## src/rtl/rs232_pkg.sv

```systemverilog
// Shared definitions for the RS232 receiver family: parity modes, receiver
// state encoding and the oversample divider calculation.
package rs232_pkg;

    localparam int PARITY_NONE = 0;
    localparam int PARITY_ODD  = 1;
    localparam int PARITY_EVEN = 2;

    typedef enum logic [2:0] {
        ST_IDLE       = 3'd0,
        ST_START      = 3'd1,
        ST_DATA       = 3'd2,
        ST_PARITY     = 3'd3,
        ST_STOP       = 3'd4,
        ST_BREAK_WAIT = 3'd5
    } rx_state_t;

    // Clocks per 16x oversample tick, rounded to nearest.
    function automatic int os_div(input real clock_freq, input real baud_rate);
        return $rtoi(clock_freq / (16.0 * baud_rate) + 0.5);
    endfunction

endpackage

```

## src/rtl/rs232_os_tick.sv

```systemverilog
// 16x oversample tick generator. Emits a one-clock os_tick every OS_DIV
// clocks; restart holds the phase at zero so the first tick after release
// arrives exactly OS_DIV clocks later.
module rs232_os_tick #(
    parameter int OS_DIV = 4
) (
    input  logic clock,
    input  logic reset,
    input  logic restart,
    output logic os_tick
);

    localparam int CW = (OS_DIV > 1) ? $clog2(OS_DIV) : 1;
    localparam logic [CW-1:0] CNT_LAST = CW'(OS_DIV - 1);

    logic [CW-1:0] cnt_q, cnt_d;
    logic          tick_q, tick_d;

    // Divider phase and registered tick pulse.
    always_comb begin
        cnt_d  = cnt_q + 1'b1;
        tick_d = 1'b0;
        if (restart) begin
            cnt_d = '0;
        end else if (cnt_q == CNT_LAST) begin
            cnt_d  = '0;
            tick_d = 1'b1;
        end
    end

    // Divider state registers.
    always_ff @(posedge clock) begin
        if (reset) begin
            cnt_q  <= '0;
            tick_q <= 1'b0;
        end else begin
            cnt_q  <= cnt_d;
            tick_q <= tick_d;
        end
    end

    assign os_tick = tick_q;

endmodule

```

## src/rtl/rs232_rx_framed.sv

```systemverilog
// Parametrised RS232 receiver: configurable data width, optional parity,
// 1 or 2 stop bits, 16x oversampling with 3-sample majority vote, false
// start rejection and parity/framing/break reporting toward a push FIFO.
module rs232_rx_framed
    import rs232_pkg::*;
#(
    parameter real CLOCK_FREQ = 133000000.0,
    parameter real BAUD_RATE  = 115200.0,
    parameter int  DATA_BITS  = 8,
    parameter int  PARITY     = 0,
    parameter int  STOP_BITS  = 1
) (
    input  logic                 clock,
    input  logic                 reset,
    input  logic                 rxd_pin,
    output logic                 rtsn_pin,
    output logic [DATA_BITS-1:0] odata,
    output logic                 operr,
    output logic                 oferr,
    output logic                 obreak,
    output logic                 oenable,
    input  logic                 oafull
);

    localparam int OS_DIV = os_div(CLOCK_FREQ, BAUD_RATE);
    localparam logic [3:0] BIT_LAST = 4'(DATA_BITS - 1);

    if (OS_DIV < 2) begin : g_bad_div
        $fatal(1, "rs232_rx_framed: clock too slow for 16x oversampling");
    end
    if (DATA_BITS < 5 || DATA_BITS > 9) begin : g_bad_width
        $fatal(1, "rs232_rx_framed: DATA_BITS must be 5..9");
    end
    if (STOP_BITS < 1 || STOP_BITS > 2) begin : g_bad_stop
        $fatal(1, "rs232_rx_framed: STOP_BITS must be 1 or 2");
    end
    if (PARITY < 0 || PARITY > 2) begin : g_bad_par
        $fatal(1, "rs232_rx_framed: PARITY must be 0, 1 or 2");
    end

    logic                 sync1_q, rxd;
    rx_state_t            state_q, state_d;
    logic [3:0]           samp_cnt_q, samp_cnt_d;
    logic                 s7_q, s7_d, s8_q, s8_d;
    logic [3:0]           bit_cnt_q, bit_cnt_d;
    logic                 stop_cnt_q, stop_cnt_d;
    logic                 stop0_q, stop0_d;
    logic [DATA_BITS-1:0] shift_q, shift_d;
    logic                 par_bit_q, par_bit_d;
    logic                 perr_q, perr_d;
    logic                 ferr_q, ferr_d;
    logic [DATA_BITS-1:0] odata_q, odata_d;
    logic                 operr_q, operr_d;
    logic                 oferr_q, oferr_d;
    logic                 obreak_q, obreak_d;
    logic                 oenable_q, oenable_d;

    logic os_tick, decide, voted, exp_par, last_stop, first_stop, brk;

    // Two-flop synchroniser on the asynchronous pin, idle-high reset.
    always_ff @(posedge clock) begin
        if (reset) begin
            sync1_q <= 1'b1;
            rxd     <= 1'b1;
        end else begin
            sync1_q <= rxd_pin;
            rxd     <= sync1_q;
        end
    end

    // Divider phase is pinned while idle so a new frame starts aligned.
    rs232_os_tick #(.OS_DIV(OS_DIV)) u_os_tick (
        .clock   (clock),
        .reset   (reset),
        .restart (state_q == ST_IDLE),
        .os_tick (os_tick)
    );

    assign decide     = os_tick && (samp_cnt_q == 4'd9);
    assign voted      = (s7_q & s8_q) | (s7_q & rxd) | (s8_q & rxd);
    assign exp_par    = (PARITY == PARITY_ODD) ? ~(^shift_q) : (^shift_q);
    assign last_stop  = (STOP_BITS == 1) || stop_cnt_q;
    assign first_stop = stop_cnt_q ? stop0_q : voted;
    assign brk        = (shift_q == '0) && !par_bit_q && !first_stop;

    // Frame sequencing, bit voting and output capture.
    always_comb begin
        state_d    = state_q;
        samp_cnt_d = samp_cnt_q;
        s7_d       = s7_q;
        s8_d       = s8_q;
        bit_cnt_d  = bit_cnt_q;
        stop_cnt_d = stop_cnt_q;
        stop0_d    = stop0_q;
        shift_d    = shift_q;
        par_bit_d  = par_bit_q;
        perr_d     = perr_q;
        ferr_d     = ferr_q;
        odata_d    = odata_q;
        operr_d    = operr_q;
        oferr_d    = oferr_q;
        obreak_d   = obreak_q;
        oenable_d  = 1'b0;

        if (os_tick) begin
            samp_cnt_d = samp_cnt_q + 4'd1;
            if (samp_cnt_q == 4'd7) s7_d = rxd;
            if (samp_cnt_q == 4'd8) s8_d = rxd;
        end

        case (state_q)
            ST_IDLE: begin
                samp_cnt_d = '0;
                bit_cnt_d  = '0;
                stop_cnt_d = 1'b0;
                par_bit_d  = 1'b0;
                perr_d     = 1'b0;
                ferr_d     = 1'b0;
                if (!rxd) state_d = ST_START;
            end
            ST_START: begin
                // A start bit that votes high was a glitch.
                if (decide) state_d = voted ? ST_IDLE : ST_DATA;
            end
            ST_DATA: begin
                if (decide) begin
                    shift_d   = {voted, shift_q[DATA_BITS-1:1]};
                    bit_cnt_d = bit_cnt_q + 4'd1;
                    if (bit_cnt_q == BIT_LAST)
                        state_d = (PARITY != PARITY_NONE) ? ST_PARITY : ST_STOP;
                end
            end
            ST_PARITY: begin
                if (decide) begin
                    par_bit_d = voted;
                    perr_d    = (voted != exp_par);
                    state_d   = ST_STOP;
                end
            end
            ST_STOP: begin
                if (decide) begin
                    ferr_d     = ferr_q | ~voted;
                    stop0_d    = first_stop;
                    stop_cnt_d = 1'b1;
                    if (last_stop) begin
                        oenable_d = 1'b1;
                        odata_d   = shift_q;
                        operr_d   = perr_q;
                        oferr_d   = ferr_q | ~voted;
                        obreak_d  = brk;
                        state_d   = brk ? ST_BREAK_WAIT : ST_IDLE;
                    end
                end
            end
            ST_BREAK_WAIT: begin
                if (rxd) state_d = ST_IDLE;
            end
            default: state_d = ST_IDLE;
        endcase
    end

    // Receiver state and output registers.
    always_ff @(posedge clock) begin
        if (reset) begin
            state_q    <= ST_IDLE;
            samp_cnt_q <= '0;
            s7_q       <= 1'b1;
            s8_q       <= 1'b1;
            bit_cnt_q  <= '0;
            stop_cnt_q <= 1'b0;
            stop0_q    <= 1'b1;
            shift_q    <= '0;
            par_bit_q  <= 1'b0;
            perr_q     <= 1'b0;
            ferr_q     <= 1'b0;
            odata_q    <= '0;
            operr_q    <= 1'b0;
            oferr_q    <= 1'b0;
            obreak_q   <= 1'b0;
            oenable_q  <= 1'b0;
        end else begin
            state_q    <= state_d;
            samp_cnt_q <= samp_cnt_d;
            s7_q       <= s7_d;
            s8_q       <= s8_d;
            bit_cnt_q  <= bit_cnt_d;
            stop_cnt_q <= stop_cnt_d;
            stop0_q    <= stop0_d;
            shift_q    <= shift_d;
            par_bit_q  <= par_bit_d;
            perr_q     <= perr_d;
            ferr_q     <= ferr_d;
            odata_q    <= odata_d;
            operr_q    <= operr_d;
            oferr_q    <= oferr_d;
            obreak_q   <= obreak_d;
            oenable_q  <= oenable_d;
        end
    end

    assign rtsn_pin = oafull;
    assign odata    = odata_q;
    assign operr    = operr_q;
    assign oferr    = oferr_q;
    assign obreak   = obreak_q;
    assign oenable  = oenable_q;

endmodule

```

## config.mk

```make
export PLATFORM = ihp-sg13g2
export DESIGN_NAME = rs232_rx_framed
export DESIGN_NICKNAME = d
export VERILOG_FILES = /design/src/rtl/rs232_pkg.sv /design/src/rtl/rs232_os_tick.sv /design/src/rtl/rs232_rx_framed.sv
export SDC_FILE = /design/constraint.sdc
export NUM_CORES = 1
export LEC_CHECK = 0
export BUFFER_PORTS_ARGS = -buffer_cell sg13g2_buf_2
export CORE_UTILIZATION = 45
export DETAILED_ROUTE_END_ITERATION = 8
export HOLD_SLACK_MARGIN = 0.08
export MAX_ROUTING_LAYER = Metal4
export PLACE_DENSITY = 0.69
export REMOVE_ABC_BUFFERS = 1
export SYNTH_ARGS = -nofsm -noshare
export SYNTH_HDL_FRONTEND = slang
export SYNTH_HIERARCHICAL = 1
export SYNTH_SLANG_ARGS = --single-unit
```

## constraint.sdc

```tcl
create_clock -name clock -period 1.25 [get_ports clock]
set_input_delay 0.25 -clock clock [delete_from_list [all_inputs] [get_ports clock]]
set_output_delay 0.25 -clock clock [all_outputs]
set_load 0.02 [all_outputs]
```

==> results of run 1 <==
## sequential cells by signal (all words and copies together), names as in the netlist
signal and cells:
samp_cnt_q 4, u_os_tick/os_tick 1, stop_cnt_q 1, stop0_q 1
rxd 1, obreak 1, shift_q 8, state_q 3
u_os_tick/cnt_q 7, perr_q 1, oenable 1, oferr 1
s7_q 1, ferr_q 1, operr 1, par_bit_q 1
s8_q 1, odata 8, bit_cnt_q 4, sync1_q 1
## power by group
part / switching, mW / internal, mW
registers: 0.0696 / 2.14
logic: 0.275 / 0.185
clock network: 0.315 / 0.265
## worst max-delay path: cells and delay by family, from the launching register on
family / cells / cell delay (ns)
and+or+nand+nor: 3 / 0.40
DFF: 1 / 0.27
AOI/OAI and AO/OA: 1 / 0.24
buffers and inverters: 1 / 0.13
## final cells by class
class	count	area [um2]	area share, %
Clock buffer	9	130.6	2.541
Inverter	8	43.55	0.8469
Multi-Input combinational cell	189	1896	36.87
Sequential cell	48	2359	45.87
Tie cell	48	348.4	6.775
Timing Repair Buffer	40	364.7	7.092
## final timing paths
| check | to | slack [ns] | cells after the start |
|---|---|---|---|
| worst max-delay path | state_q[2] | 0.09 | 5 |
| worst min-delay path | sync1_q | 0.19 | 2 |
| worst max register to register | state_q[2] | 0.09 | 5 |
| worst min register to register | bit_cnt_q[2] | 0.28 | 2 |
## routing by layer
layer	share of wire, %	vias to the layer above	wire length [um]	global-route usage, %
Metal1	-	1042	-	-
Metal4	2.5	0	166	0.1832
Metal5	0	-	0	-
Metal2	53	818	3570	12.66
Metal3	44	29	2981	8.980
## logic make-up (layout without fill, tap and decap cells)
family | count (synthesis) | count (layout)
flip-flops | 48 | 48
AND/OR/NAND/NOR | 123 | 123
other | 2 | 48
AO/OA/AOI/OAI | 42 | 42
buffers and inverters | 21 | 57
XOR/XNOR | 16 | 16
multiplexers | 8 | 8
## synthesized netlist by cell type (all sizes together)
master	instances
a21o	2
a21oi	25
a22oi	2
and2	13
and3	5
and4	3
buf	13
dfrbpq	48
inv	8
mux2	8
nand2	32
nand2b	1
nand3	11
nand3b	5
nand4	5
nor2	24
nor2b	5
nor3	5
nor4	6
o21ai	13
or2	4
or3	3
or4	1
tiehi	2
xnor2	12
xor2	4
## timing repair
| item | 4_1_cts | 5_1_grt |
|---|---|---|
| hold buffers | 0 | 0 |
| setup buffers | 0 | 5 |
| hold endpoints to repair | 0 | 0 |
| endpoints found under the setup margin | 0 | 16 |
| gates resized for setup | 0 | 7 |
## cell usage in the layout, fill, tap and decap left out, types with 8 or more instances in the layout
| cell | netlist | layout |
|---|---|---|
| a21oi_1 | 25 | 25 |
| buf_4 | 1 | 11 |
| nand2_1 | 32 | 32 |
| dfrbpq_1 | 48 | 44 |
| nor2_1 | 23 | 23 |
| tiehi | 2 | 48 |
| buf_2 | 2 | 15 |
| mux2_1 | 8 | 8 |
| buf_1 | 9 | 21 |
| o21ai_1 | 13 | 13 |
| and2_1 | 12 | 12 |
| nand3_1 | 11 | 11 |
| xnor2_1 | 12 | 12 |
| inv_1 | 8 | 8 |
==> results.sh, run 1 <==
export IMPL_status="finished, final reports clean"
export IMPL_start_util_pct=47.53
export IMPL_peakVddDrop_v=0.006279
export IMPL_synth_xor_area_share_pct=5.255
export IMPL_place_area_mm2=0.004953
export IMPL_setup_ws_ns=0.09117
export IMPL_slowest_delay_ns=0.27
export IMPL_crit_start="state_q[0]"
export IMPL_vias=1889
export IMPL_clkLatencyLatePin_ns=0.23
export IMPL_die_height_um=134.1
export IMPL_setup_viol=0
export IMPL_worstPathMaxFanout=8
export IMPL_area_delta_synth_final_pct=16.34
export IMPL_avgSynthCellArea_um2=17.00
export IMPL_fin_skew_ns=0.006431
export IMPL_antenna_found_initial=0
export IMPL_grt_start_max_net_pins=9
export IMPL_synth_top_area_share_pct=53.20
export IMPL_tap_cells=0
export IMPL_wire_per_inst_um=19.64
export IMPL_fin_setup_tns_ns=0
export IMPL_drive_above_1_share_pct=10.82
export IMPL_numCtsBuffers=9
export IMPL_maxCapViolCount=0
export IMPL_fp_row_count=25
export IMPL_fmax_mhz=862.9
export IMPL_ys_types=33
export IMPL_grt_pass1_vias=1920
export IMPL_yosys_area_share_simple_pct=25.33
export IMPL_path_cells="inv_1 > nand4_1 > a22oi_1 > or3_1 > and3_1"
export IMPL_period_needed_ns=1.159
export IMPL_worstReg2RegStart="state_q[0]"
export IMPL_clock_path_buffers=2
export IMPL_post_dp_hpwl_um=5070
export IMPL_cts_root_buf="buf_4"
export IMPL_min_from="rxd_pin"
export IMPL_hp_class="in2reg"
export IMPL_grt_usage_pct=7.437
export IMPL_arrival_ns=1.27
export IMPL_drc=0
export IMPL_power_leakage_nw=278.8
export IMPL_grt_overflow=0
export IMPL_final_hold_viol_count=0
export IMPL_power_density_mw_per_mm2=631.1
export IMPL_synthMuxAreaShare_pct=3.284
export IMPL_grt_pass1_wl_um=10830
export IMPL_clk_transition_reported_paths_ns=0.04
export IMPL_finalNetCount=348
export IMPL_startpoint_type="register"
export IMPL_end_kind="register"
export IMPL_synth_seq_cells=48
export IMPL_path_class="reg2reg"
export IMPL_ant_nets=0
export IMPL_io_pins=17
export IMPL_drt_initial_drc_count=118
export IMPL_yosysWarnings=4
export IMPL_via_per_inst=5.523
export IMPL_crit_slowest_cell="dfrbpq_1"
export IMPL_dpl_cell_count=328
export IMPL_port_buffers=14
export IMPL_drv_fanout=0
export IMPL_antennaDiodeCount=0
export IMPL_htreeDepth=3
export IMPL_cts_tree="built"
export IMPL_worst_pin_slew_ns=0.2661
export IMPL_synth_comb_area_leader="simple AND/OR/NAND/NOR gates"
export IMPL_synth_compound_area_share_pct=8.865
export IMPL_ys_seq_area_share_pct=53.20
export IMPL_crit_required_ns=1.36
export IMPL_first_pass_iters=4
export IMPL_post_place_ws_ns=0.04845
export IMPL_whs_ns=0.1859
export IMPL_design_area_mm2=0.005142
export IMPL_syn_inst=260
export IMPL_power_total_mw=3.245
export IMPL_synthesis_area_mm2=0.004420
export IMPL_final_util_pct=55.30
export IMPL_fp_dieW_um=134.1
export IMPL_clock_sinks=48
export IMPL_drt_total_wl_um=6718
export IMPL_post_route_period_util_pct=92.71
export IMPL_num_fill_cells=524
export IMPL_core_area_mm2=0.009299
export IMPL_routabilityCongestion=0.5523
export IMPL_synth_area_leader_cell="dfrbpq_1"
export IMPL_synthTopCellsByArea="dfrbpq_1 53%, nand2_1 5.3%, a21oi_1 5.1%, xnor2_1 3.9%, nor2_1 3.8%"
export IMPL_slew_viol_final=0
export IMPL_maxSlewHeadroom_pct=89.39
export IMPL_final_cells=342
export IMPL_dieArea_mm2=0.01798
No activity file was read; power rests on OpenSTA's default activity.
==> run 2, diff against run 1 <==
MAX_ROUTING_LAYER = default   (was Metal4)
==> run 2 against run 1 <==
Effect of this change: sequential cell count unchanged; sequential power about the same; utilization unchanged; final area unchanged; worst hold slack worse by 0.0016 ns; combinational power about the same; die area unchanged; via count up 1.8%; clock skew up 0.0015 ns; count of clock-buffer cells in the layout unchanged; global-route usage down 2.1 points; critical path type unchanged; largest power group unchanged.
==> results.sh, run 2 (synthesis results as in run 1) <==
export IMPL_status="finished, final reports clean"
export IMPL_fp_row_count=25
export IMPL_tap_cells=0
export IMPL_dieArea_mm2=0.01798
export IMPL_maxSlewHeadroom_pct=89.58
export IMPL_fp_dieW_um=134.1
export IMPL_maxCapViolCount=0
export IMPL_grt_pass1_wl_um=10830
export IMPL_worst_pin_slew_ns=0.2614
export IMPL_drive_above_1_share_pct=10.82
export IMPL_grt_overflow=0
export IMPL_hp_class="in2reg"
export IMPL_period_needed_ns=1.158
export IMPL_setup_viol=0
export IMPL_start_util_pct=47.53
export IMPL_end_kind="register"
export IMPL_crit_slowest_cell="dfrbpq_1"
export IMPL_first_pass_iters=4
export IMPL_ant_nets=0
export IMPL_arrival_ns=1.27
export IMPL_final_cells=342
export IMPL_fin_skew_ns=0.007946
export IMPL_cts_tree="built"
export IMPL_final_common_cell="tiehi"
export IMPL_drc=0
export IMPL_drv_fanout=0
export IMPL_dpl_cell_count=328
export IMPL_slew_viol_final=0
export IMPL_post_route_period_util_pct=92.67
export IMPL_peakVddDrop_v=0.006353
export IMPL_grt_pass1_vias=1896
export IMPL_path_cells="inv_1 > nand4_1 > a22oi_1 > or3_1 > and3_1"
export IMPL_fin_setup_tns_ns=0
export IMPL_numCtsBuffers=9
export IMPL_drt_total_wl_um=6716
export IMPL_cp_top_family="simple AND/OR/NAND/NOR gates"
export IMPL_crit_required_ns=1.36
export IMPL_clock_sinks=48
export IMPL_routabilityCongestion=0.4495
export IMPL_power_density_mw_per_mm2=632.1
export IMPL_power_leakage_nw=278.8
export IMPL_startpoint_type="register"
export IMPL_wire_per_inst_um=19.64
export IMPL_clock_path_buffers=2
export IMPL_die_height_um=134.1
export IMPL_via_per_inst=5.623
export IMPL_io_pins=17
export IMPL_num_fill_cells=524
export IMPL_clk_transition_reported_paths_ns=0.05
export IMPL_grt_start_max_net_pins=9
export IMPL_cts_root_buf="buf_4"
export IMPL_area_delta_synth_final_pct=16.34
export IMPL_antennaDiodeCount=0
export IMPL_final_hold_viol_count=0
export IMPL_finalNetCount=348
export IMPL_htreeDepth=3
export IMPL_worstPathMaxFanout=8
export IMPL_clkLatencyLatePin_ns=0.23
export IMPL_port_buffers=14
export IMPL_vias=1923
export IMPL_post_dp_hpwl_um=5070
export IMPL_final_util_pct=55.30
export IMPL_slowest_delay_ns=0.27
export IMPL_critPathBufInv=1
export IMPL_multi_input_area_mm2=0.001896
export IMPL_drt_initial_drc_count=138
export IMPL_grt_usage_pct=5.367
export IMPL_core_area_mm2=0.009299
export IMPL_seq_area_mm2=0.002359
export IMPL_path_class="reg2reg"
export IMPL_antenna_found_initial=0
export IMPL_layout_common_cells="48 x tiehi, 44 x dfrbpq_1, 32 x nand2_1, 25 x a21oi_1, 23 x nor2_1"
export IMPL_fmax_mhz=863.2
[run 2: cell counts in the layout (fill, tap and decap cells not counted)]
No cell type changed its count.
[run 2: worst paths after layout]
check	startpoint	end	slack [ns]	cells past startpoint
worst max-delay path	state_q[0]	state_q[2]	0.09	5
worst min-delay path	rxd_pin	sync1_q	0.18	2
worst max register to register	state_q[0]	state_q[2]	0.09	5
worst min register to register	bit_cnt_q[2]	bit_cnt_q[2]	0.29	2
[run 2: timing repair]
action	in CTS	in global routing
resized for setup	0	7
hold endpoints to repair	0	0
endpoints found under the setup margin	0	16
hold buffers	0	0
setup buffers	0	5
[run 2: power breakdown]
group | total (mW) | internal [mW] | switching (mW)
registers | 2.20 | 2.13 | 0.0689
logic | 0.461 | 0.185 | 0.275
clock network | 0.586 | 0.265 | 0.320
total | 3.25 | 2.58 | 0.665
[run 2: routing by layer]
metal / wire, um / share of wire (%) / global-route usage (%)
Metal2: 3527 / 53 / 12.85
Metal3: 2979 / 44 / 8.921
Metal4: 165 / 2.5 / 0.1570
Metal5: 44 / 0.66 / 0
[run 2: stage by stage]
stage / instance area, um2 / total power [mW] / hold slack (ns) / setup slack, ns
6_report: 5142 / 3.250 / 0.1844 / 0.09157
5_1_grt: 5142 / 3.395 / 0.1668 / -0.003190
4_1_cts: 5084 / 3.255 / 0.1717 / 0.03168
3_5_place_dp: 4953 / 2.675 / 0.2727 / 0.04845
3_3_place_gp: 4953 / 2.677 / 0.2703 / 0.08541
2_1_floorplan: 4632 / 2.507 / 0.2619 / 0.04486
[run 2: final cells by class]
cell class / instances / area share, %
Tie cell: 48 / 6.775
Clock buffer: 9 / 2.541
Sequential cell: 48 / 45.87
Inverter: 8 / 0.8469
Timing Repair Buffer: 40 / 7.092
Multi-Input combinational cell: 189 / 36.87
[run 2: worst reg2reg max path: cells and delay by family, from the launching register on]
family,cells,stage delay (ns)
AOI/OAI and AO/OA,1,0.23
and+or+nand+nor,3,0.40
DFF,1,0.27
buffers and inverters,1,0.13
==> run 3, diff against run 2 <==
CORE_MARGIN = 35   (was default)
==> run 3 against run 2 <==
Effect of this change: global-route usage fell by 2.1 points; first-iteration DRC count fell by 48%; final area fell by 0.74%; critical path depth rose by 1; fmax fell by 0.83%; count of clock-buffer cells in the layout did not move; via count fell by 4.7%; sequential power barely moved; utilization fell by 0.68 points; combinational power fell by 5.6%; cell count did not move; non-clock buffer count did not move; critical endpoint is now shift_q[3]; largest cell class unchanged; highest routed layer is now Metal4.
==> results.sh, run 3 (synthesis results as in run 1) <==
export IMPL_core_area_mm2=0.009344
export IMPL_peakVddDrop_v=0.005661
export IMPL_clock_path_buffers=2
export IMPL_slew_viol_final=0
export IMPL_tap_cells=0
export IMPL_drt_total_wl_um=6683
export IMPL_area_delta_synth_final_pct=15.48
export IMPL_antenna_found_initial=0
export IMPL_final_util_pct=54.62
export IMPL_routabilityCongestion=0.4635
export IMPL_maxCapViolCount=0
export IMPL_clk_transition_reported_paths_ns=0.05
export IMPL_cts_hold_buf=0
export IMPL_endpoint="shift_q[3]"
export IMPL_dieArea_mm2=0.02860
export IMPL_die_height_um=169.1
export IMPL_num_fill_cells=526
export IMPL_fin_skew_ns=0.004522
export IMPL_drt_initial_drc_count=72
export IMPL_numCtsBuffers=9
export IMPL_power_density_mw_per_mm2=627.4
export IMPL_setup_viol=0
export IMPL_grt_pass1_vias=1862
export IMPL_worstReg2RegStart="samp_cnt_q[0]"
export IMPL_finalNetCount=348
export IMPL_fmax_mhz=856.0
export IMPL_htreeDepth=3
export IMPL_end_kind="register"
export IMPL_ant_nets=0
export IMPL_cts_root_buf="buf_4"
export IMPL_start_util_pct=47.30
export IMPL_path_class="reg2reg"
export IMPL_grt_overflow=0
export IMPL_hp_class="in2reg"
export IMPL_arrival_ns=1.29
export IMPL_crit_required_ns=1.37
export IMPL_power_total_mw=3.202
export IMPL_grt_pass1_wl_um=10910
export IMPL_drive_above_1_share_pct=10.23
export IMPL_dpl_cell_count=329
export IMPL_fin_setup_tns_ns=0
export IMPL_fp_dieW_um=169.1
export IMPL_crit_start="samp_cnt_q[0]"
export IMPL_status="finished, final reports clean"
export IMPL_clock_sinks=48
export IMPL_grt_start_max_net_pins=9
export IMPL_r2r_cells=6
export IMPL_clkLatencyLatePin_ns=0.23
export IMPL_post_place_ws_ns=0.08064
export IMPL_maxSlewHeadroom_pct=90.25
export IMPL_setup_ws_ns=0.08183
export IMPL_via_per_inst=5.360
export IMPL_final_hold_viol_count=0
export IMPL_port_buffers=14
export IMPL_power_leakage_nw=282.2
export IMPL_grt_usage_pct=3.315
export IMPL_r2r_setup_slack_ns=0.08
export IMPL_multi_input_area_mm2=0.001889
export IMPL_first_pass_iters=4
export IMPL_fp_row_count=25
export IMPL_io_pins=17
export IMPL_cts_tree="built"
export IMPL_wire_per_inst_um=19.54
export IMPL_final_cells=342
export IMPL_rsz0062_at_grt="no"
export IMPL_vias=1833
export IMPL_worst_pin_slew_ns=0.2444
export IMPL_startpoint_type="register"
export IMPL_post_route_period_util_pct=93.45
export IMPL_antennaDiodeCount=0
export IMPL_layout_common_cells="48 x dfrbpq_1, 48 x tiehi, 32 x nand2_1, 25 x a21oi_1, 23 x nor2_1"
export IMPL_seq_area_mm2=0.002351
export IMPL_worstPathMaxFanout=7
export IMPL_drc=0
export IMPL_period_needed_ns=1.168
export IMPL_rr_endpoint="shift_q[3]"
export IMPL_post_dp_hpwl_um=5207
export IMPL_drv_fanout=0
## run 3: area by class of cell
type                       count  share of cell area [%]
clock buffer                   9                   2.560
sequential                    48                   46.07
timing repair buffer          40                   6.683
multi-input combinational    189                   37.01
tie                           48                   6.825
inverter                       8                  0.8532
## run 3: worst min path at each step
stage | startpoint | end | slack [ns] | cells after the start
finish | rxd_pin | sync1_q | 0.19 | 2
floorplan | bit_cnt_q[2] | bit_cnt_q[2] | 0.26 | 2
detailed placement | sync1_q | rxd | 0.27 | 1
CTS | rxd_pin | sync1_q | 0.17 | 2
global route | rxd_pin | sync1_q | 0.16 | 2
global placement | sync1_q | rxd | 0.27 | 1
## run 3: metrics by stage
stage,hold slack [ns],instance area (um2)
after CTS,0.1708,5064
after global placement,0.2686,4933
after floorplan,0.2619,4632
after global routing,0.1610,5104
final,0.1869,5104
after detailed placement,0.2720,4933
## run 3: metal layers
layer	global-route usage, %	vias up	routed length, um
Metal1	-	1041	-
Metal2	7.829	775	3400
Metal3	5.641	17	3163
Metal4	0	0	120
Metal5	0	-	0
## run 3: what timing repair did
| item | 4_1_cts | 5_1_grt |
|---|---|---|
| resized for setup | 0 | 1 |
| setup buffers | 0 | 4 |
| endpoints found under the setup margin | 0 | 9 |
| endpoints found under the hold margin | 0 | 0 |
## run 3: critical path, stage by stage (launching register included)
cell,delay [ns]
dfrbpq_1,0.21
and2_2,0.15
and3_1,0.18
and3_1,0.16
buf_4,0.12
mux2_1,0.16
and2_1,0.08
## run 3: power by group
part / internal [mW] / switching [mW] / total (mW)
logic: 0.166 / 0.269 / 0.435
registers: 2.14 / 0.0623 / 2.20
clock network: 0.264 / 0.305 / 0.570
total: 2.57 / 0.636 / 3.20
